File: src/rtl/ram_bus_master_if.sv
// Controller request/response handshake plus SRAM strobe-bus pins for ram_bus_master.
// master = the bus master itself; slave = the environment (controller + RAM) around it.
interface ram_bus_master_if #(
  parameter int unsigned ADDR_W = 8,
  parameter int unsigned DATA_W = 8
);
  logic              req_valid;
  logic              req_ready;
  logic              req_we;
  logic [ADDR_W-1:0] req_addr;
  logic [DATA_W-1:0] req_wdata;
  logic              done;
  logic [DATA_W-1:0] rdata;
  logic              busy;
  logic [ADDR_W-1:0] bus_addr;
  logic [DATA_W-1:0] bus_data_o;
  logic              bus_data_oe;
  logic [DATA_W-1:0] bus_data_i;
  logic              n_cs;
  logic              n_oe;
  logic              n_we;

  modport master (
    input  req_valid, req_we, req_addr, req_wdata, bus_data_i,
    output req_ready, done, rdata, busy, bus_addr, bus_data_o, bus_data_oe, n_cs, n_oe, n_we
  );

  modport slave (
    output req_valid, req_we, req_addr, req_wdata, bus_data_i,
    input  req_ready, done, rdata, busy, bus_addr, bus_data_o, bus_data_oe, n_cs, n_oe, n_we
  );
endinterface

File: src/rtl/ram_bus_master.sv
// Async-SRAM strobe-bus initiator: one load/store at a time, timed SETUP/ACCESS/HOLD phases,
// read data returned with a one-cycle done pulse. All outputs registered.
module ram_bus_master #(
  parameter int unsigned ADDR_W     = 8,
  parameter int unsigned DATA_W     = 8,
  parameter int unsigned SETUP_CYC  = 1,
  parameter int unsigned ACCESS_CYC = 2,
  parameter int unsigned HOLD_CYC   = 1
) (
  input  logic                  clk,
  input  logic                  res,
  ram_bus_master_if.master      bus
);

  localparam int unsigned MAX_SA  = (SETUP_CYC > ACCESS_CYC) ? SETUP_CYC : ACCESS_CYC;
  localparam int unsigned MAX_CYC = (MAX_SA > HOLD_CYC) ? MAX_SA : HOLD_CYC;
  localparam int unsigned CNT_W   = (MAX_CYC > 1) ? $clog2(MAX_CYC) : 1;

  localparam logic [CNT_W-1:0] SETUP_LD  = CNT_W'(SETUP_CYC - 1);
  localparam logic [CNT_W-1:0] ACCESS_LD = CNT_W'(ACCESS_CYC - 1);
  localparam logic [CNT_W-1:0] HOLD_LD   = CNT_W'(HOLD_CYC - 1);

  typedef enum logic [1:0] {ST_IDLE, ST_SETUP, ST_ACCESS, ST_HOLD} state_e;

  state_e              state_q, state_d;
  logic [CNT_W-1:0]    cnt_q, cnt_d;
  logic                we_q, we_d;
  logic [ADDR_W-1:0]   addr_q, addr_d;
  logic [DATA_W-1:0]   wdata_q, wdata_d;
  logic [DATA_W-1:0]   rdata_q, rdata_d;
  logic                done_q, done_d;
  logic                ready_q, ready_d;
  logic                busy_q, busy_d;
  logic                data_oe_q, data_oe_d;
  logic                n_cs_q, n_cs_d;
  logic                n_oe_q, n_oe_d;
  logic                n_we_q, n_we_d;

  // Phase sequencing; strobes are decoded from the next state so they leave the flops aligned with it.
  always_comb begin
    state_d = state_q;
    cnt_d   = cnt_q;
    we_d    = we_q;
    addr_d  = addr_q;
    wdata_d = wdata_q;
    rdata_d = rdata_q;
    done_d  = 1'b0;

    case (state_q)
      ST_IDLE: begin
        if (bus.req_valid && ready_q) begin
          state_d = ST_SETUP;
          cnt_d   = SETUP_LD;
          we_d    = bus.req_we;
          addr_d  = bus.req_addr;
          wdata_d = bus.req_wdata;
        end
      end
      ST_SETUP: begin
        if (cnt_q == '0) begin
          state_d = ST_ACCESS;
          cnt_d   = ACCESS_LD;
        end else begin
          cnt_d = cnt_q - CNT_W'(1);
        end
      end
      ST_ACCESS: begin
        if (cnt_q == '0) begin
          state_d = ST_HOLD;
          cnt_d   = HOLD_LD;
          // Sample the RAM while n_oe is still low on this edge.
          if (!we_q) rdata_d = bus.bus_data_i;
        end else begin
          cnt_d = cnt_q - CNT_W'(1);
        end
      end
      ST_HOLD: begin
        if (cnt_q == '0) begin
          state_d = ST_IDLE;
          done_d  = 1'b1;
        end else begin
          cnt_d = cnt_q - CNT_W'(1);
        end
      end
      default: state_d = ST_IDLE;
    endcase

    ready_d   = (state_d == ST_IDLE);
    busy_d    = ~ready_d;
    n_cs_d    = ready_d;
    n_oe_d    = !((state_d == ST_ACCESS) && !we_d);
    n_we_d    = !((state_d == ST_ACCESS) && we_d);
    data_oe_d = !ready_d && we_d;
  end

  always_ff @(posedge clk) begin
    if (res) begin
      state_q   <= ST_IDLE;
      cnt_q     <= '0;
      we_q      <= 1'b0;
      addr_q    <= '0;
      wdata_q   <= '0;
      rdata_q   <= '0;
      done_q    <= 1'b0;
      ready_q   <= 1'b1;
      busy_q    <= 1'b0;
      data_oe_q <= 1'b0;
      n_cs_q    <= 1'b1;
      n_oe_q    <= 1'b1;
      n_we_q    <= 1'b1;
    end else begin
      state_q   <= state_d;
      cnt_q     <= cnt_d;
      we_q      <= we_d;
      addr_q    <= addr_d;
      wdata_q   <= wdata_d;
      rdata_q   <= rdata_d;
      done_q    <= done_d;
      ready_q   <= ready_d;
      busy_q    <= busy_d;
      data_oe_q <= data_oe_d;
      n_cs_q    <= n_cs_d;
      n_oe_q    <= n_oe_d;
      n_we_q    <= n_we_d;
    end
  end

  assign bus.req_ready   = ready_q;
  assign bus.busy        = busy_q;
  assign bus.done        = done_q;
  assign bus.rdata       = rdata_q;
  assign bus.bus_addr    = addr_q;
  assign bus.bus_data_o  = wdata_q;
  assign bus.bus_data_oe = data_oe_q;
  assign bus.n_cs        = n_cs_q;
  assign bus.n_oe        = n_oe_q;
  assign bus.n_we        = n_we_q;

endmodule

File: src/flat_wrapper.sv
// flat-port wrapper written by rule: the top's interface ports become plain ports
module ram_bus_master_flat 
#(
  parameter int unsigned ADDR_W     = 8,
  parameter int unsigned DATA_W     = 8,
  parameter int unsigned SETUP_CYC  = 1,
  parameter int unsigned ACCESS_CYC = 2,
  parameter int unsigned HOLD_CYC   = 1
)
  (clk, res, bus_req_valid, bus_req_we, bus_req_addr, bus_req_wdata, bus_bus_data_i, bus_req_ready, bus_done, bus_rdata, bus_busy, bus_bus_addr, bus_bus_data_o, bus_bus_data_oe, bus_n_cs, bus_n_oe, bus_n_we);
  ram_bus_master_if #(.ADDR_W(ADDR_W), .DATA_W(DATA_W)) bus_i ();
  input  logic clk;
  input  logic res;
  input wire logic [$bits(bus_i.req_valid)-1:0] bus_req_valid;
  input wire logic [$bits(bus_i.req_we)-1:0] bus_req_we;
  input wire logic [$bits(bus_i.req_addr)-1:0] bus_req_addr;
  input wire logic [$bits(bus_i.req_wdata)-1:0] bus_req_wdata;
  input wire logic [$bits(bus_i.bus_data_i)-1:0] bus_bus_data_i;
  output wire logic [$bits(bus_i.req_ready)-1:0] bus_req_ready;
  output wire logic [$bits(bus_i.done)-1:0] bus_done;
  output wire logic [$bits(bus_i.rdata)-1:0] bus_rdata;
  output wire logic [$bits(bus_i.busy)-1:0] bus_busy;
  output wire logic [$bits(bus_i.bus_addr)-1:0] bus_bus_addr;
  output wire logic [$bits(bus_i.bus_data_o)-1:0] bus_bus_data_o;
  output wire logic [$bits(bus_i.bus_data_oe)-1:0] bus_bus_data_oe;
  output wire logic [$bits(bus_i.n_cs)-1:0] bus_n_cs;
  output wire logic [$bits(bus_i.n_oe)-1:0] bus_n_oe;
  output wire logic [$bits(bus_i.n_we)-1:0] bus_n_we;
  assign bus_i.req_valid = bus_req_valid;
  assign bus_i.req_we = bus_req_we;
  assign bus_i.req_addr = bus_req_addr;
  assign bus_i.req_wdata = bus_req_wdata;
  assign bus_i.bus_data_i = bus_bus_data_i;
  assign bus_req_ready = bus_i.req_ready;
  assign bus_done = bus_i.done;
  assign bus_rdata = bus_i.rdata;
  assign bus_busy = bus_i.busy;
  assign bus_bus_addr = bus_i.bus_addr;
  assign bus_bus_data_o = bus_i.bus_data_o;
  assign bus_bus_data_oe = bus_i.bus_data_oe;
  assign bus_n_cs = bus_i.n_cs;
  assign bus_n_oe = bus_i.n_oe;
  assign bus_n_we = bus_i.n_we;
  ram_bus_master #(.ADDR_W(ADDR_W), .DATA_W(DATA_W), .SETUP_CYC(SETUP_CYC), .ACCESS_CYC(ACCESS_CYC), .HOLD_CYC(HOLD_CYC)) u_core (.clk(clk), .res(res), .bus(bus_i));
endmodule
File: config.mk
export PLATFORM = asap7
export DESIGN_NAME = ram_bus_master_flat
export DESIGN_NICKNAME = d
export VERILOG_FILES = /design/src/rtl/ram_bus_master_if.sv /design/src/rtl/ram_bus_master.sv /design/src/flat_wrapper.sv
export SDC_FILE = /design/constraint.sdc
export NUM_CORES = 1
export LEC_CHECK = 0
export BUFFER_PORTS_ARGS = -buffer_cell BUFx3_ASAP7_75t_R
export CAP_MARGIN = 20
export CORE_UTILIZATION = 45
export CORNER = BC
export CTS_CLUSTER_SIZE = 16
export DETAILED_ROUTE_END_ITERATION = 8
export GPL_TIMING_DRIVEN = 0
export HOLD_SLACK_MARGIN = 6.0
export PLACE_DENSITY = 0.77
export SETUP_SLACK_MARGIN = 20.0
export SYNTH_ARGS = -nofsm -noshare
export SYNTH_HDL_FRONTEND = slang
export SYNTH_SLANG_ARGS = --single-unit
export TNS_END_PERCENT = 20
File: constraint.sdc
# times in ps, capacitances in fF
create_clock -name clk -period 149 [get_ports clk]
set_input_delay 29.8 -clock clk [delete_from_list [all_inputs] [get_ports clk]]
set_output_delay 29.8 -clock clk [all_outputs]
set_load 1 [all_outputs]
File: asap7_excerpts/config.mk
# Excerpt of asap7/config.mk
# The design's config.mk overrides what is set with ?=.
export DONT_USE_CELLS          = *x1p*_ASAP7* *xp*_ASAP7*
export DONT_USE_CELLS          += SDF* ICG*
export MIN_ROUTING_LAYER       ?= M2
export MIN_CLK_ROUTING_LAYER   ?= M4
export MAX_ROUTING_LAYER       ?= M7
File: asap7_excerpts/tech.lef
# Excerpt of asap7/lef/asap7_tech_1x_201209.lef
LAYER M1
  TYPE ROUTING ;
  DIRECTION VERTICAL ;
  PITCH 0.036 ;
  WIDTH 0.018 ;
END M1
LAYER M2
  TYPE ROUTING ;
  DIRECTION HORIZONTAL ;
  WIDTH 0.018 ;
  PITCH 0.045 0.036 ;
END M2
LAYER M3
  TYPE ROUTING ;
  DIRECTION VERTICAL ;
  PITCH 0.036 ;
  WIDTH 0.018 ;
END M3
LAYER M4
  TYPE ROUTING ;
  DIRECTION HORIZONTAL ;
  PITCH 0.048 ;
  WIDTH 0.024 ;
END M4
LAYER M5
  TYPE ROUTING ;
  DIRECTION VERTICAL ;
  PITCH 0.048 ;
  WIDTH 0.024 ;
END M5
LAYER M6
  TYPE ROUTING ;
  DIRECTION HORIZONTAL ;
  PITCH 0.064 ;
  WIDTH 0.032 ;
END M6
LAYER M7
  TYPE ROUTING ;
  DIRECTION VERTICAL ;
  PITCH 0.064 ;
  WIDTH 0.032 ;
  TYPE ROUTING ;
  DIRECTION VERTICAL ;
END M7
# Excerpt of asap7/lef/asap7sc7p5t_28_R_1x_220121a.lef
SITE asap7sc7p5t
  CLASS CORE ;
  SIZE 0.054 BY 0.270 ;
END asap7sc7p5t
File: asap7_excerpts/setRC.tcl
# Excerpt of asap7/setRC.tcl
# Resistance in kohm and capacitance in fF, per um of wire. Final timing uses extracted values instead.
set_layer_rc -layer M2 -resistance 4.62311E-02 -capacitance 1.84542E-01
set_layer_rc -layer M3 -resistance 3.63251E-02 -capacitance 1.53955E-01
set_layer_rc -layer M4 -resistance 2.03083E-02 -capacitance 1.89434E-01
set_layer_rc -layer M5 -resistance 1.93005E-02 -capacitance 1.71593E-01
set_layer_rc -layer M6 -resistance 1.18619E-02 -capacitance 1.76146E-01
set_layer_rc -layer M7 -resistance 1.25311E-02 -capacitance 1.47030E-01
set_wire_rc -signal -resistance 3.23151E-02 -capacitance 1.73323E-01
set_wire_rc -clock -resistance 5.13971E-02 -capacitance 1.44549E-01
File: asap7_excerpts/cells.lib
/* An excerpt, not the whole library; the values are those that the flow read. Cells: for some kinds
   of gate, the type with the most instances after synthesis (run 1). Some cells of the worst setup
   path after layout (run 1) are included. Delay tables are given for some arcs of that path, cut to
   the rows and columns near its slews and loads. Where several tables fit an arc's edges, the
   slowest sets its delay; tables that set no delay on this path are left out. All files have the
   units and conditions of the first. Other cells, attributes and tables are omitted. */
/* asap7/lib/NLDM/asap7sc7p5t_INVBUF_RVT_FF_nldm_220122.lib.gz */
library (asap7sc7p5t_INVBUF_RVT_FF_nldm_211120) {
  delay_model : table_lookup;
  capacitive_load_unit (1,ff);
  leakage_power_unit : "1pW";
  time_unit : "1ps";
  voltage_unit : "1V";
  input_threshold_pct_fall : 50;
  input_threshold_pct_rise : 50;
  nom_temperature : 0;
  nom_voltage : 0.77;
  output_threshold_pct_fall : 50;
  output_threshold_pct_rise : 50;
  slew_lower_threshold_pct_fall : 10;
  slew_lower_threshold_pct_rise : 10;
  slew_upper_threshold_pct_fall : 90;
  slew_upper_threshold_pct_rise : 90;
  operating_conditions (PVT_0P77V_0C) {
    process : 1;
    temperature : 0;
    voltage : 0.77;
  }
  lu_table_template (delay_template_7x7_x1) {
    variable_1 : input_net_transition;
    variable_2 : total_output_net_capacitance;
  }
  cell (BUFx6f_ASAP7_75t_R) {
    area : 0.1458;
    pin (Y) {
      direction : output;
      function : "A";
      timing () {
        related_pin : "A";
        timing_sense : positive_unate;
        timing_type : combinational;
        cell_fall (delay_template_7x7_x1) {
          index_1 ("10, 20");
          index_2 ("2.88, 5.76, 11.52");
          values ( \
            "13.3651, 14.9841, 17.745", \
            "16.4406, 18.0847, 20.795" \
          );
        }
      }
    }
    pin (A) {
      direction : input;
      capacitance : 1.33316;
    }
  }
  cell (INVx1_ASAP7_75t_R) {
    area : 0.04374;
    leakage_power () {
      value : 32.6162;
    }
    pin (Y) {
      direction : output;
      function : "!A";
    }
    pin (A) {
      direction : input;
      capacitance : 0.683716;
    }
  }
  cell (INVx2_ASAP7_75t_R) {
    area : 0.05832;
    pin (Y) {
      direction : output;
      function : "!A";
      timing () {
        related_pin : "A";
        timing_sense : negative_unate;
        timing_type : combinational;
        cell_fall (delay_template_7x7_x1) {
          index_1 ("10, 20, 40, 80");
          index_2 ("1.44, 2.88");
          values ( \
            "5.5889, 7.70026", \
            "7.02784, 9.84565", \
            "8.81972, 12.6278", \
            "10.8972, 15.9492" \
          );
        }
      }
    }
    pin (A) {
      direction : input;
      capacitance : 1.32045;
    }
  }
}
/* asap7/lib/NLDM/asap7sc7p5t_OA_RVT_FF_nldm_211120.lib.gz */
library (asap7sc7p5t_OA_RVT_FF_nldm_211120) {
  lu_table_template (delay_template_7x7_x1) {
    variable_1 : input_net_transition;
    variable_2 : total_output_net_capacitance;
  }
  cell (OA211x2_ASAP7_75t_R) {
    area : 0.11664;
    leakage_power () {
      value : 109.87;
    }
    pin (Y) {
      direction : output;
      function : "(A1 * B * C) + (A2 * B * C)";
      timing () {
        related_pin : "C";
        timing_sense : positive_unate;
        timing_type : combinational;
        when : "(A1 * !A2 * B)";
        cell_rise (delay_template_7x7_x1) {
          index_1 ("5, 10, 20, 40");
          index_2 ("1.44, 2.88");
          values ( \
            "20.1835, 23.0649", \
            "20.9652, 23.8461", \
            "22.3236, 25.1895", \
            "24.4322, 27.3578" \
          );
        }
      }
    }
    pin (A1) {
      direction : input;
      capacitance : 0.541166;
    }
    pin (A2) {
      direction : input;
      capacitance : 0.570419;
    }
    pin (B) {
      direction : input;
      capacitance : 0.437017;
    }
    pin (C) {
      direction : input;
      capacitance : 0.447261;
    }
  }
}
/* asap7/lib/NLDM/asap7sc7p5t_SIMPLE_RVT_FF_nldm_211120.lib.gz */
library (asap7sc7p5t_SIMPLE_RVT_FF_nldm_250407) {
  lu_table_template (delay_template_7x7) {
    variable_1 : input_net_transition;
    variable_2 : total_output_net_capacitance;
  }
  cell (NAND2x1_ASAP7_75t_R) {
    area : 0.08748;
    cell_leakage_power : 73.0228;
    leakage_power () {
      value : 73.0228;
    }
    pin (Y) {
      direction : output;
      function : "(!A) + (!B)";
      timing () {
        related_pin : "B";
        timing_sense : negative_unate;
        timing_type : combinational;
        cell_rise (delay_template_7x7) {
          index_1 ("5, 10, 20");
          index_2 ("0.72, 1.44, 2.88");
          values ( \
            "6.22961, 8.31209, 12.2772", \
            "7.80387, 9.91639, 13.8902", \
            "10.0462, 12.84, 17.2648" \
          );
        }
      }
    }
    pin (A) {
      direction : input;
      capacitance : 1.07898;
    }
    pin (B) {
      direction : input;
      capacitance : 1.08055;
    }
  }
  cell (OR4x1_ASAP7_75t_R) {
    area : 0.10206;
    pin (Y) {
      direction : output;
      function : "(A) + (B) + (C) + (D)";
      timing () {
        related_pin : "B";
        timing_sense : positive_unate;
        timing_type : combinational;
        cell_fall (delay_template_7x7) {
          index_1 ("5, 10");
          index_2 ("0.72, 1.44");
          values ( \
            "23.7375, 26.6206", \
            "24.6858, 27.5613" \
          );
        }
      }
    }
    pin (A) {
      direction : input;
      capacitance : 0.65693;
    }
    pin (B) {
      direction : input;
      capacitance : 0.613645;
    }
    pin (C) {
      direction : input;
      capacitance : 0.612334;
    }
    pin (D) {
      direction : input;
      capacitance : 0.630443;
    }
  }
}
/* asap7/lib/NLDM/asap7sc7p5t_SEQ_RVT_FF_nldm_220123.lib */
library (asap7sc7p5t_SEQ_RVT_FF_nldm_220123) {
  lu_table_template (delay_template_7x7) {
    variable_1 : input_net_transition;
    variable_2 : total_output_net_capacitance;
  }
  cell (DFFHQNx1_ASAP7_75t_R) {
    area : 0.2916;
    leakage_power () {
      value : 150.698;
    }
    pin (QN) {
      direction : output;
      function : "IQN";
    }
    pin (CLK) {
      direction : input;
      capacitance : 0.52201;
    }
    pin (D) {
      direction : input;
      capacitance : 0.62135;
    }
    ff (IQN,IQNN) {
      clocked_on : "CLK";
      next_state : "!D";
    }
  }
  cell (DFFHQNx2_ASAP7_75t_R) {
    area : 0.30618;
    pin (QN) {
      direction : output;
      function : "IQN";
      timing () {
        related_pin : "CLK";
        timing_sense : non_unate;
        timing_type : rising_edge;
        cell_rise (delay_template_7x7) {
          index_1 ("20, 40");
          index_2 ("1.44, 2.88, 5.76");
          values ( \
            "43.5267, 47.3786, 53.5183", \
            "47.2823, 51.1412, 57.2802" \
          );
        }
      }
    }
    pin (CLK) {
      direction : input;
      capacitance : 0.521959;
    }
    pin (D) {
      direction : input;
      capacitance : 0.621553;
    }
    ff (IQN,IQNN) {
      clocked_on : "CLK";
      next_state : "!D";
    }
  }
}
# Word-level counts from Yosys, hierarchy flattened

Cells that the tools add are included.
Widths: inputs -> output; s select.

Output and inout port bits: 31
Bits of input ports: 28
Register bits: 34

Add/sub/neg operators: 1
Mux-type cells: 12
Bitwise gates (word level): 4
Equal/unequal tests: 5
Reduce and logical (&&, ||, !) cells: 14

Operator list:

| cell                | number |
|---|---|
| $mux 2              | 4 |
| $pmux 2 s4          | 1 |
| $eq 2x2->1 const B  | 3 |
| $mux 1              | 6 |
| $logic_and 1x1->1   | 4 |
| $logic_not 1->1     | 4 |
| $logic_not 2->1     | 2 |
| $not 1->1           | 4 |
| $reduce_or 2->1     | 2 |
| $pmux 1 s3          | 1 |
| $reduce_and 3->1    | 1 |
| $eq 2x1->1 const B  | 1 |
| $ne 2x1->1 const B  | 1 |
| $reduce_and 2->1    | 1 |
| $sub 1x1->1 const B | 1 |

# Depth between registers and ports, before layout

Gate-level depths: netlist (run 1).

Depth after elaboration: 6
Mapped depth: 6
Depth with buffers taken out: 4

# Worst setup path after synthesis (run 1)

No wires, ideal clock.

Kind: register -> register
Start point: reg u_core.state_q[0]
End point: reg u_core.addr_q[4] (netlist: u_core.bus.bus_addr[4])
Buffers on the path: 2
Period minus slack after synthesis: 163.4 ps
Arrival time: 148.2 ps
Path slack: -14.4 ps
Cell stages (with the launch flop): 7
Setup time: 15.2 ps
Path through: DFFHQNx1 INVx3 OR4x1 BUFx6f BUFx12f NAND2x1 OA211x2

Word-level cells in the longest chain between the ends: 2

Ends and longest elaborated chain:

| item                              | RTL line              | text |
|---|---|---|
| start: declaration                | ram_bus_master.sv:25  | `state_e state_q, state_d;` |
| start signal: assignment          | ram_bus_master.sv:112 | `state_q <= state_d;` |
| $logic_not 2->1                   | ram_bus_master.sv:49  | `case (state_q)` |
| $reduce_and 2->1 (no source line) | n/a                   |  |
| end signal: assignment            | ram_bus_master.sv:115 | `addr_q <= addr_d;` |
| end: declaration                  | ram_bus_master.sv:28  | `logic [ADDR_W-1:0] addr_q, addr_d;` |

No other way between the ends.
A chain may end at the register's enable or synchronous reset.

# Worst setup path in the final report (run 1)

Start point: reg u_core.state_q[1]
End point: reg u_core.addr_q[1] (netlist: u_core.bus.bus_addr[1])

Same word-level chain as after synthesis.

# Cells and area after synthesis (run 1), for the excerpt's cell types

Instances and area:

| cell                          | number | total area (um^2) |
|---|---|---|
| INVx1                         | 36     | 1.575 |
| DFFHQNx1                      | 34     | 9.914 |
| OA211x2                       | 25     | 2.916 |
| NAND2x1                       | 25     | 2.187 |
| BUFx6f                        | 3      | 0.437 |
| OR4x1                         | 3      | 0.306 |
| INVx2                         | 1      | 0.058 |
| types not in the excerpt (14) | 27     | 2.829 |
| total                         | 154    | 20.222 |

# Cell delays on the worst setup path of the routed design (run 1)

Loads are pin plus wire capacitance. Wire resistance can move a delay away from a plain table lookup.

Kind: register -> register
Launch clock arrival: 36.4 ps

Arcs:

| cell     | pins    | edge in and out | input wire delay (ps) | slew at the input (ps) | load (fF) | cell delay (ps) |
|---|---|---|---|---|---|---|
| DFFHQNx2 | CLK->QN | rise->rise      | 0.0                   | 21.9                   | 4.13      | 50.2 |
| INVx2    | A->Y    | rise->fall      | 0.5                   | 24.8                   | 1.49      | 7.5 |
| OR4x1    | B->Y    | fall->fall      | 0.1                   | 9.1                    | 1.37      | 27.1 |
| BUFx6f   | A->Y    | fall->fall      | 0.1                   | 13.4                   | 9.81      | 17.3 |
| BUFx6f   | A->Y    | fall->fall      | 1.2                   | 13.5                   | 6.38      | 16.3 |
| NAND2x1  | B->Y    | fall->rise      | 0.4                   | 9.2                    | 0.54      | 7.0 |
| OA211x2  | C->Y    | rise->rise      | 0.0                   | 11.8                   | 0.70      | 19.7 |

Arrival time: 184.0 ps
Data required time: 178.4 ps
Path slack: -5.5 ps

==> impl_results.md, run 1 <==
- Outcome: complete, but fails checks
- Violated checks: setup timing
- RD Place Congestion: 0.513
- Yosys cell types: 21
- Slowest cell on crit path: DFFHQNx2
- IO Count: 59
- R2r setup slk: -6 ps
- Hold path depth: 2
- First-pass GRT wire length: approximately 680 um
- Slew @ Worst Pin: about 33 ps
- Hpwl dp: roughly 320 um
- Crit Reg-Reg Endpoint: u_core.bus.bus_addr[1]
- Yosys top cell area share: approximately half
- Post-synthesis cell area: 20.2 um^2
- Worst path cell trace: INVx2 > OR4x1 > BUFx6f > BUFx6f > NAND2x1 > OA211x2
- Dpl cells: 260
- DR pass1 iterations: 3
- Count leader, synth: INVx1
- Hold Vio Cnt, Final: 0
- Via/cell ratio: 5.50
- Synth top area cells: DFFHQNx1, OA211x2, NAND2x1
- R2r startpoint: u_core.state_q[1]
- Total die area: between 70 and 80 um^2
- ANT nets after route: 0
- Crit-path max FO: 6
- Clock Latency Late Sink: 38 ps
- Finished Layout Cells: between 200 and 300
- ANT cells: 0
- Root buffer cell: BUFx2
- Slew Limit Fails: 0
- Layout cell share with drive strength beyond 1: a little under three fifths
- Ys Warns: 1
- Fin crit period: about 150 ps
- Starting Density: between 40% and 50%
- Ratio of final minimum period to clock period: 104%
- Largest net degree at the start of global routing: 11
- Filler cell count: about 230
- #FFs+latches synth: 34
- Area grow syn2layout: 44.3%
- H-tree depth: 2
- RSZ-0062 raised after global routing: true
- DR WL M3: 203 um
- Min-delay src: bus_req_wdata[5]
- Adder-cell share of the synthesized area: 0%
- CP endpoint kind: flop
- Fraction of registers with async set/reset: 0%
- Power per cell area: between 40000 and 50000 nW/um^2
- Nets: between 200 and 300
- Total CTS buffers: 5
- Die X: 8.70 um
- Cell taking the most area after synthesis: DFFHQNx1
- Hold crit path type: in -> reg
- First DRT Iteration DRCs: 15
- Vias: roughly 1600
- Leakage power figure: 20.3 nW
- Slew Limit Headroom: around nine tenths
- Per-cell routed wire length: 1.52 um
- # setup viols final: 28
- Worst endpoint required time: about 180 ps
- Hold slack: 9.36 ps
- Worst Hold Endpoint: u_core.bus.bus_data_o[5]
- Fmax: between 6000 and 7000 MHz
- Synth Area per Inst: 0.131 um^2
- Main flop type after synthesis: DFFHQNx1
- Wirelength, routed: about 430 um
- Core area: 43.0 um^2
- Global router's overall resource usage: 7.03%
- Post-synthesis simple-gate area fraction: between 10% and 20%
- GRT overflow: 0
- Top cell by count, worst path: BUFx6f
- Compound-Gate Fraction of Synth Area: roughly a fifth
- Vias in the first global route: around 1600
- Commonest cells post-synth: INVx1, DFFHQNx1, NAND2x1, OA211x2, BUFx2
- Fin worst setup slack: -5.53 ps
- Die boundary height: 8.70 um
- CTS Buffer Depth: 2
- Startpoint Class: flop
- M2 wire length: 147 um
- Layout Skew: ~3.1 ps
- Post-Syn Nets: between 150 and 200
- PortBufs: 58
- Post-synthesis sequential area ratio: about half
- XOR/XNOR share of the synthesized area: 0%
- CP arrival: around 180 ps
- Crit path kind: reg -> reg
- Clock sink total: 34
- Peak supply drop: 8.47 mV
- Worst path max stage delay: between 50 and 60 ps
- Number of max-cap violations: 0
- Clk slew on worst S/H paths: 24 ps
- Worst reg2reg path depth: 6
- Cells after Synth: about 150
- CTS tree: done
- Detailed-route DRC error count: 0
- Wire length on M4: roughly 38 um
- Main combinational cell family by area after synthesis: compound AO/OA/AOI/OAI gates
- Row cnt: 24
power breakdown:
part           switching, mW  internal (mW)
clock                  0.113          0.115
sequential            0.0612          0.487
combinational          0.235          0.366
state kept, by name (all words and copies together), names as in the netlist:
register                count
u_core.bus.bus_addr         8
u_core.bus.bus_data_o       8
u_core.bus.rdata            8
u_core.state_q              2
u_core.bus.bus_data_oe      1
u_core.bus.busy             1
u_core.bus.done             1
u_core.bus.n_oe             1
u_core.bus.n_we             1
u_core.bus.req_ready        1
u_core.cnt_q                1
u_core.we_q                 1
logic make-up (layout without fill, tap and decap cells):
| logic type | Yosys count | after routing |
|---|---|---|
| AO/OA/AOI/OAI | 33 | 33 |
| flip-flops | 34 | 34 |
| buffers and inverters | 48 | 128 |
| AND/OR/NAND/NOR | 39 | 39 |
placed cells by master, fill, tap and decap left out, drive strengths merged:
| cell type | count |
|---|---|
| INV | 38 |
| AO221 | 1 |
| AOI21 | 2 |
| AND2 | 3 |
| OR2 | 2 |
| NOR2 | 2 |
| DFFHQN | 34 |
| OA21 | 2 |
| AO21 | 3 |
| AND4 | 1 |
| BUF | 90 |
| OR3 | 2 |
| AND3 | 1 |
| NAND2 | 25 |
| OR4 | 3 |
| OA211 | 25 |
layer usage:
metal / GRT usage [%] / part of all wire, % / up-vias
M1: - / - / 642
M2: 12.9 / 34 / 773
M3: 14.1 / 47 / 96
M4: 2.81 / 8.9 / 41
M5: 4.58 / 9.1 / 0
M6: 0 / 0 / 0
M7: 0 / 0 / -
how the worst max path moves through the flow:
stage,end,from,slack (ps),cells past startpoint
after global placement,u_core.bus.bus_data_o[7],u_core.state_q[1],-16,6
final,u_core.bus.bus_addr[1],u_core.state_q[1],-6,6
after floorplan,u_core.bus.bus_addr[4],u_core.state_q[0],-11,6
after global routing,u_core.bus.rdata[1],u_core.cnt_q,-10,6
after detailed placement,u_core.bus.rdata[4],u_core.cnt_q,-19,6
after CTS,u_core.bus.bus_addr[1],u_core.state_q[1],-4,6
cell type report:
type | instances | area [um^2] | area share [%]
flip-flops and latches | 34 | 9.94 | 34.1
inverters | 38 | 1.74 | 5.95
repair buffers | 72 | 6.46 | 22.1
well taps | 48 | 1.40 | 4.80
multi-input cells | 72 | 7.35 | 25.2
plain buffers | 10 | 1.50 | 5.15
clock buffers | 8 | 0.787 | 2.70
worst max-delay path: cells and delay by family, from the launching register on:
family	cells	cell delay, ps
DFF	1	50
AOI/OAI and AO/OA	1	20
and+or+nand+nor	2	34
buffers and inverters	3	41
repair_timing:
action | 4_1_cts | 5_1_grt
setup endpoints to repair | 55 | 58
gates resized for setup | 5 | 3
gates cloned | 1 | 0
hold endpoints to repair | 2 | 0
hold buffers | 1 | 0
setup buffers | 10 | 2
pin swaps | 11 | 9
metrics by stage:
step	utilization, %	instance area [um^2]	setup TNS, ps	power, mW	worst slack [ps]
final	67.8	29.2	-106	1.38	-5.53
after global routing	67.8	29.2	-202	1.42	-9.89
after CTS	67.2	28.9	-70.1	1.37	-4.40
after detailed placement	62.1	26.7	-362	1.08	-18.9
after global placement	62.1	26.7	-295	1.07	-16.0
after floorplan	-	20.3	-163	0.914	-11.4
(Power assumes the default switching activity.)
==> run 2, diff against run 1 <==
--- a/config.mk
+++ b/config.mk
@@ -17,2 +17,3 @@
 export SETUP_SLACK_MARGIN = 20.0
+export SKIP_CTS_REPAIR_TIMING = 1
 export SYNTH_ARGS = -nofsm -noshare
--- a/constraint.sdc
+++ b/constraint.sdc
@@ -4,2 +4,2 @@
 set_output_delay 29.8 -clock clk [all_outputs]
-set_load 1 [all_outputs]
+set_load 5 [all_outputs]
==> impl_results.md, run 2 (same netlist as run 1, synthesis figures left out) <==
- Outcome: complete, but fails checks
- Violated checks: setup timing
- CTS Buffer Depth: 2 (unchanged)
- ANT nets after route: 0 (unchanged)
- Design Area, Final: 28.9 um^2 (-1.1%)
- Root buffer cell: BUFx2
- Critical path's top delay family: flip-flops
- Worst path cell trace: INVx3 > OR4x1 > BUFx6f > BUFx6f > NAND2x1 > OA211x2
- First DRT Iteration DRCs: 13 (-2)
- Vias: 1581 (+1.9%)
- Peak supply drop: 8.65 mV (+2.1%)
- Detailed-route DRC error count: 0 (unchanged)
- Total die area: 75.7 um^2 (unchanged)
- Nets: 258 (-1.1%)
- Total CTS buffers: 5 (unchanged)
- M2 wire length: 153 um (+4.1%)
- Logic pwr share: 46.9% (+3.3 points)
- Area grow syn2layout: 42.7%
- Wire length on M4: 36 um (-5.3%)
- Most common cell after layout, fill and taps aside: BUFx3
- Sw frac: 34.6% (+4.9 points)
- Per-cell routed wire length: 1.52 um (-0.11%)
- Top cell by count, worst path: BUFx6f
- Clock Latency Late Sink: 37 ps (about the same)
- Post-DP Area: 26.7 um^2 (unchanged)
- Layout cell share with drive strength beyond 1: 54.5% (-1.0 points)
- RD Place Congestion: 0.513 (unchanged)
- Core area: 43.0 um^2 (unchanged)
- Die boundary height: 8.70 um (unchanged)
- Global router's overall resource usage: 6.66% (-0.36 points)
- Clk slew on worst S/H paths: 23 ps (about the same)
- CP endpoint kind: flop
- Crit path kind: reg -> reg
- Hpwl dp: 320 um (unchanged)
- GRT overflow: 0 (unchanged)
- Final Util: 67.0% (-0.75 points)
- DR WL M3: 198 um (-2.5%)
- Buf/Inv on CP: 3 (unchanged)
- RSZ-0062 raised after global routing: true
- Worst endpoint required time: 179 ps (about the same)
- Number of max-cap violations: 0 (unchanged)
- PortBufs: 58 (unchanged)
- Startpoint Class: flop
- CP arrival: 193 ps (+9 ps)
- Slowest cell on crit path: DFFHQNx2
- Fmax: 6110 MHz (-5.5%)
- Clk network pwr share: 15.5% (-1.1 points)
- Via/cell ratio: 5.67 (+3.0%)
- # setup viols final: 27 (-3.6%)
- Die X: 8.70 um (unchanged)
- Worst path max stage delay: 52 ps (+2 ps)
- Crit-path max FO: 7 (+1)
- Hold crit path type: in -> reg
- Slew Limit Headroom: 89.5% (-0.091 points)
- Most frequent cells in the layout: BUFx3, INVx1, DFFHQNx1
- Leakage power figure: 20.0 nW (-1.5%)
- Fin crit period: 164 ps (+9.05 ps)
- Power per cell area: 50800 nW/um^2 (+7.6%)
- ANT cells: 0 (unchanged)
- Fin worst setup slack: -14.6 ps (-9.05 ps)
- Largest net degree at the start of global routing: 11 (unchanged)
- Ratio of final minimum period to clock period: 110% (+6.1 points)
- DR pass1 iterations: 3 (unchanged)
- Slew @ Worst Pin: 33.7 ps (+0.293 ps)
- Internal power: 0.959 mW (-1.0%)
- Row cnt: 24 (unchanged)
- Filler cell count: 228 (-1.3%)
- First-pass GRT wire length: 647 um (-5.0%)
- CTS tree: done
- H-tree depth: 2 (unchanged)
- Wirelength, routed: 423 um (-1.2%)
- Starting Density: 47.0% (unchanged)
- Sw Pwr: 0.507 mW (+24%)
- IO Count: 59 (unchanged)
- Vias in the first global route: 1498 (-4.6%)
- Hold Vio Cnt, Final: 0 (unchanged)
- Layout Skew: 2.91 ps (-0.210 ps)
- Slew Limit Fails: 0 (unchanged)
- Clock sink total: 34 (unchanged)
- Seq pwr share: 37.6% (-2.2 points)
[run 2: cell types whose count changed in the layout (fill, tap and decap cells not counted)]
cell	before	now
BUFx3	69	66
BUFx4	0	1
BUFx6f	5	4
INVx1	34	35
INVx2	3	2
[run 2: metrics by stage]
step	hold WS [ps]	cells	power [mW]	TNS, ps	setup WS [ps]
after floorplan	25.8	154	1.02	-163	-11.4
after global placement	42.0	260	1.17	-295	-16.0
after detailed placement	42.7	260	1.19	-362	-18.9
after CTS	1.19	268	1.40	-268	-17.6
after global routing	7.84	279	1.50	-348	-15.7
final	9.53	279	1.47	-294	-14.6
[run 2: final timing paths]
path / slack [ps] / cells past startpoint / start / to
worst max-delay path: -15 / 6 / u_core.state_q[0] / u_core.bus.bus_data_o[0]
worst min register to register: 49 / 3 / u_core.we_q / u_core.bus.bus_data_oe
worst max register to register: -15 / 6 / u_core.state_q[0] / u_core.bus.bus_data_o[0]
worst min-delay path: 10 / 2 / bus_bus_data_i[7] / u_core.bus.rdata[7]
[run 2: routing by layer]
metal  track usage (%)  part of all wire (%)  vias to the layer above
M2                12.6                    36                      811
M1                   -                     -                      636
M4                2.81                   8.5                       36
M6                   0                     0                        0
M7                   0                     0                        -
M5                4.41                   8.3                        0
M3                13.0                    47                       98
[run 2: worst reg2reg max path, stage delays in order, from the launching register on]
cell	delay [ps]
DFFHQNx2	52
INVx3	10
OR4x1	30
BUFx6f	17
BUFx6f	19
NAND2x1	8
OA211x2	21
[run 2: area by class of cell]
type,instances,area [um^2],share of cell area [%]
Sequential cell,34,9.94,34.5
Multi-Input combinational cell,72,7.35,25.5
Timing Repair Buffer,69,6.15,21.3
Inverter,38,1.72,5.96
Buffer,10,1.50,5.20
Tap cell,48,1.40,4.85
Clock buffer,8,0.787,2.73
[run 2: power groups by stage]
stage               registers [mW]  logic, mW  clock network [mW]
floorplan                    0.558      0.460                   0
global placement             0.563      0.611                   0
detailed placement           0.566      0.620                   0
CTS                          0.551      0.622               0.230
global route                 0.555      0.711               0.239
finish                       0.551      0.688               0.227
==> run 3, diff against run 2 <==
SKIP_LAST_GASP = 1   (was unset)
==> impl_results.md, run 3 (same netlist as run 1, synthesis figures left out) <==
- Outcome: complete, but fails checks
- Violated checks: setup timing
- Nets: 258 (unchanged)
- Hold Vio Cnt, Final: 0 (unchanged)
- Clock sink total: 34 (unchanged)
- Slew @ Worst Pin: 33.9 ps (+0.160 ps)
- CTS Buffer Depth: 2 (unchanged)
- Slew Limit Headroom: 89.4% (about the same)
- RD Place Congestion: 0.513 (unchanged)
- Largest net degree at the start of global routing: 11 (unchanged)
- Ratio of final minimum period to clock period: 110% (-0.27 points)
- Hold crit path type: in -> reg
- Clock Latency Late Sink: 37 ps (about the same)
- Seq. cell area: 9.94 um^2 (unchanged)
- Crit path kind: reg -> reg
- Crit-path max FO: 7 (unchanged)
- Finished Layout Cells: 279 (unchanged)
- Vias in the first global route: 1498 (unchanged)
- Peak supply drop: 8.64 mV (-0.14%)
- Filler cell count: 229 (+0.44%)
- Starting Density: 47.0% (unchanged)
- Die X: 8.70 um (unchanged)
- Via/cell ratio: 5.56 (-1.9%)
- # setup viols final: 27 (unchanged)
- Worst endpoint required time: 178 ps (about the same)
- Row cnt: 24 (unchanged)
- DR pass1 iterations: 3 (unchanged)
- CP endpoint kind: flop
- Hpwl dp: 320 um (unchanged)
- GRT overflow: 0 (unchanged)
- First DRT Iteration DRCs: 27 (+14)
- H-tree depth: 2 (unchanged)
- Leakage power figure: 19.9 nW (-0.14%)
- ANT nets after route: 0 (unchanged)
- Total die area: 75.7 um^2 (unchanged)
- Area grow syn2layout: 42.6% (about the same)
- Layout cell share with drive strength beyond 1: 54.5% (unchanged)
- CP arrival: 193 ps (about the same)
- ANT cells: 0 (unchanged)
- Fmax: 6130 MHz (+0.25%)
- Layout Skew: 3.08 ps (+0.175 ps)
- Clk slew on worst S/H paths: 23 ps (about the same)
- Total CTS buffers: 5 (unchanged)
- Power per cell area: 50700 nW/um^2 (-0.14%)
- PortBufs: 58 (unchanged)
- IO Count: 59 (unchanged)
- First-pass GRT wire length: 647 um (unchanged)
- Most frequent cells in the layout: BUFx3, INVx1, DFFHQNx1
- Global router's overall resource usage: 6.66% (unchanged)
- Multi-input gate area: 7.35 um^2 (unchanged)
- Die boundary height: 8.70 um (unchanged)
- Root buffer cell: BUFx2
- Startpoint Class: flop
- Wirelength, routed: 420 um (-0.71%)
- Fin worst setup slack: -14.2 ps (+0.410 ps)
- Detailed-route DRC error count: 0 (unchanged)
- Slew Limit Fails: 0 (unchanged)
- Vias: 1551 (-1.9%)
- Most common cell after layout, fill and taps aside: BUFx3
- Fin crit period: 163 ps (-0.410 ps)
- RSZ-0062 raised after global routing: true
- Design Power: 1.46 mW (-0.19%)
- Per-cell routed wire length: 1.51 um (-0.71%)
- Core area: 43.0 um^2 (unchanged)
- Number of max-cap violations: 0 (unchanged)
- CTS tree: done
- Dpl cells: 260 (unchanged)
## run 3: cell types whose count changed in the layout (fill, tap and decap cells not counted)
cell   before  now
BUFx3      66   65
BUFx2      10   11
## run 3: area by class of cell
| type | count | area share [%] |
|---|---|---|
| plain buffers | 10 | 5.16 |
| well taps | 48 | 4.85 |
| repair buffers | 69 | 21.3 |
| multi-input cells | 72 | 25.5 |
| inverters | 38 | 5.97 |
| clock buffers | 8 | 2.73 |
| flip-flops and latches | 34 | 34.5 |
## run 3: report_power, final
part           switching, mW  internal, mW  total (mW)
sequential            0.0638         0.487       0.551
clock                  0.112         0.115       0.227
combinational          0.330         0.355       0.685
## run 3: path summary, 6_finish.rpt
kind                              endpoint         startpoint  cells past startpoint  slack (ps)
setup reg to reg  u_core.bus.bus_data_o[0]  u_core.state_q[0]                      6         -14
hold / removal         u_core.bus.rdata[7]  bus_bus_data_i[7]                      2           9
hold reg to reg     u_core.bus.bus_data_oe        u_core.we_q                      3          52
setup / recovery  u_core.bus.bus_data_o[0]  u_core.state_q[0]                      6         -14
## run 3: layer usage
layer | wire length [um] | up-vias | track usage [%]
M1 | - | 636 | -
M2 | 151 | 775 | 12.6
M3 | 195 | 104 | 13.0
M4 | 38 | 36 | 2.81
M5 | 34 | 0 | 4.41
M6 | 0 | 0 | 0
M7 | 0 | - | 0
## run 3: critical path: stages, from the launching register on
cell and delay [ps]:
DFFHQNx2 52, INVx3 10, OR4x1 29, BUFx6f 17, BUFx6f 17, NAND2x1 7, OA211x2 21
## run 3: stage by stage
| stage | setup TNS, ps | setup WS, ps | util [%] | instance area, um^2 | hold slack (ps) |
|---|---|---|---|---|---|
| 3_5_place_dp | -362 | -18.9 | 62.1 | 26.7 | 42.7 |
| 3_3_place_gp | -295 | -16.0 | 62.1 | 26.7 | 42.0 |
| 5_1_grt | -352 | -15.8 | 67.0 | 28.8 | 7.84 |
| 6_report | -283 | -14.2 | 67.0 | 28.8 | 9.49 |
| 4_1_cts | -268 | -17.6 | 63.9 | 27.5 | 1.19 |
| 2_1_floorplan | -163 | -11.4 | - | 20.3 | 25.8 |
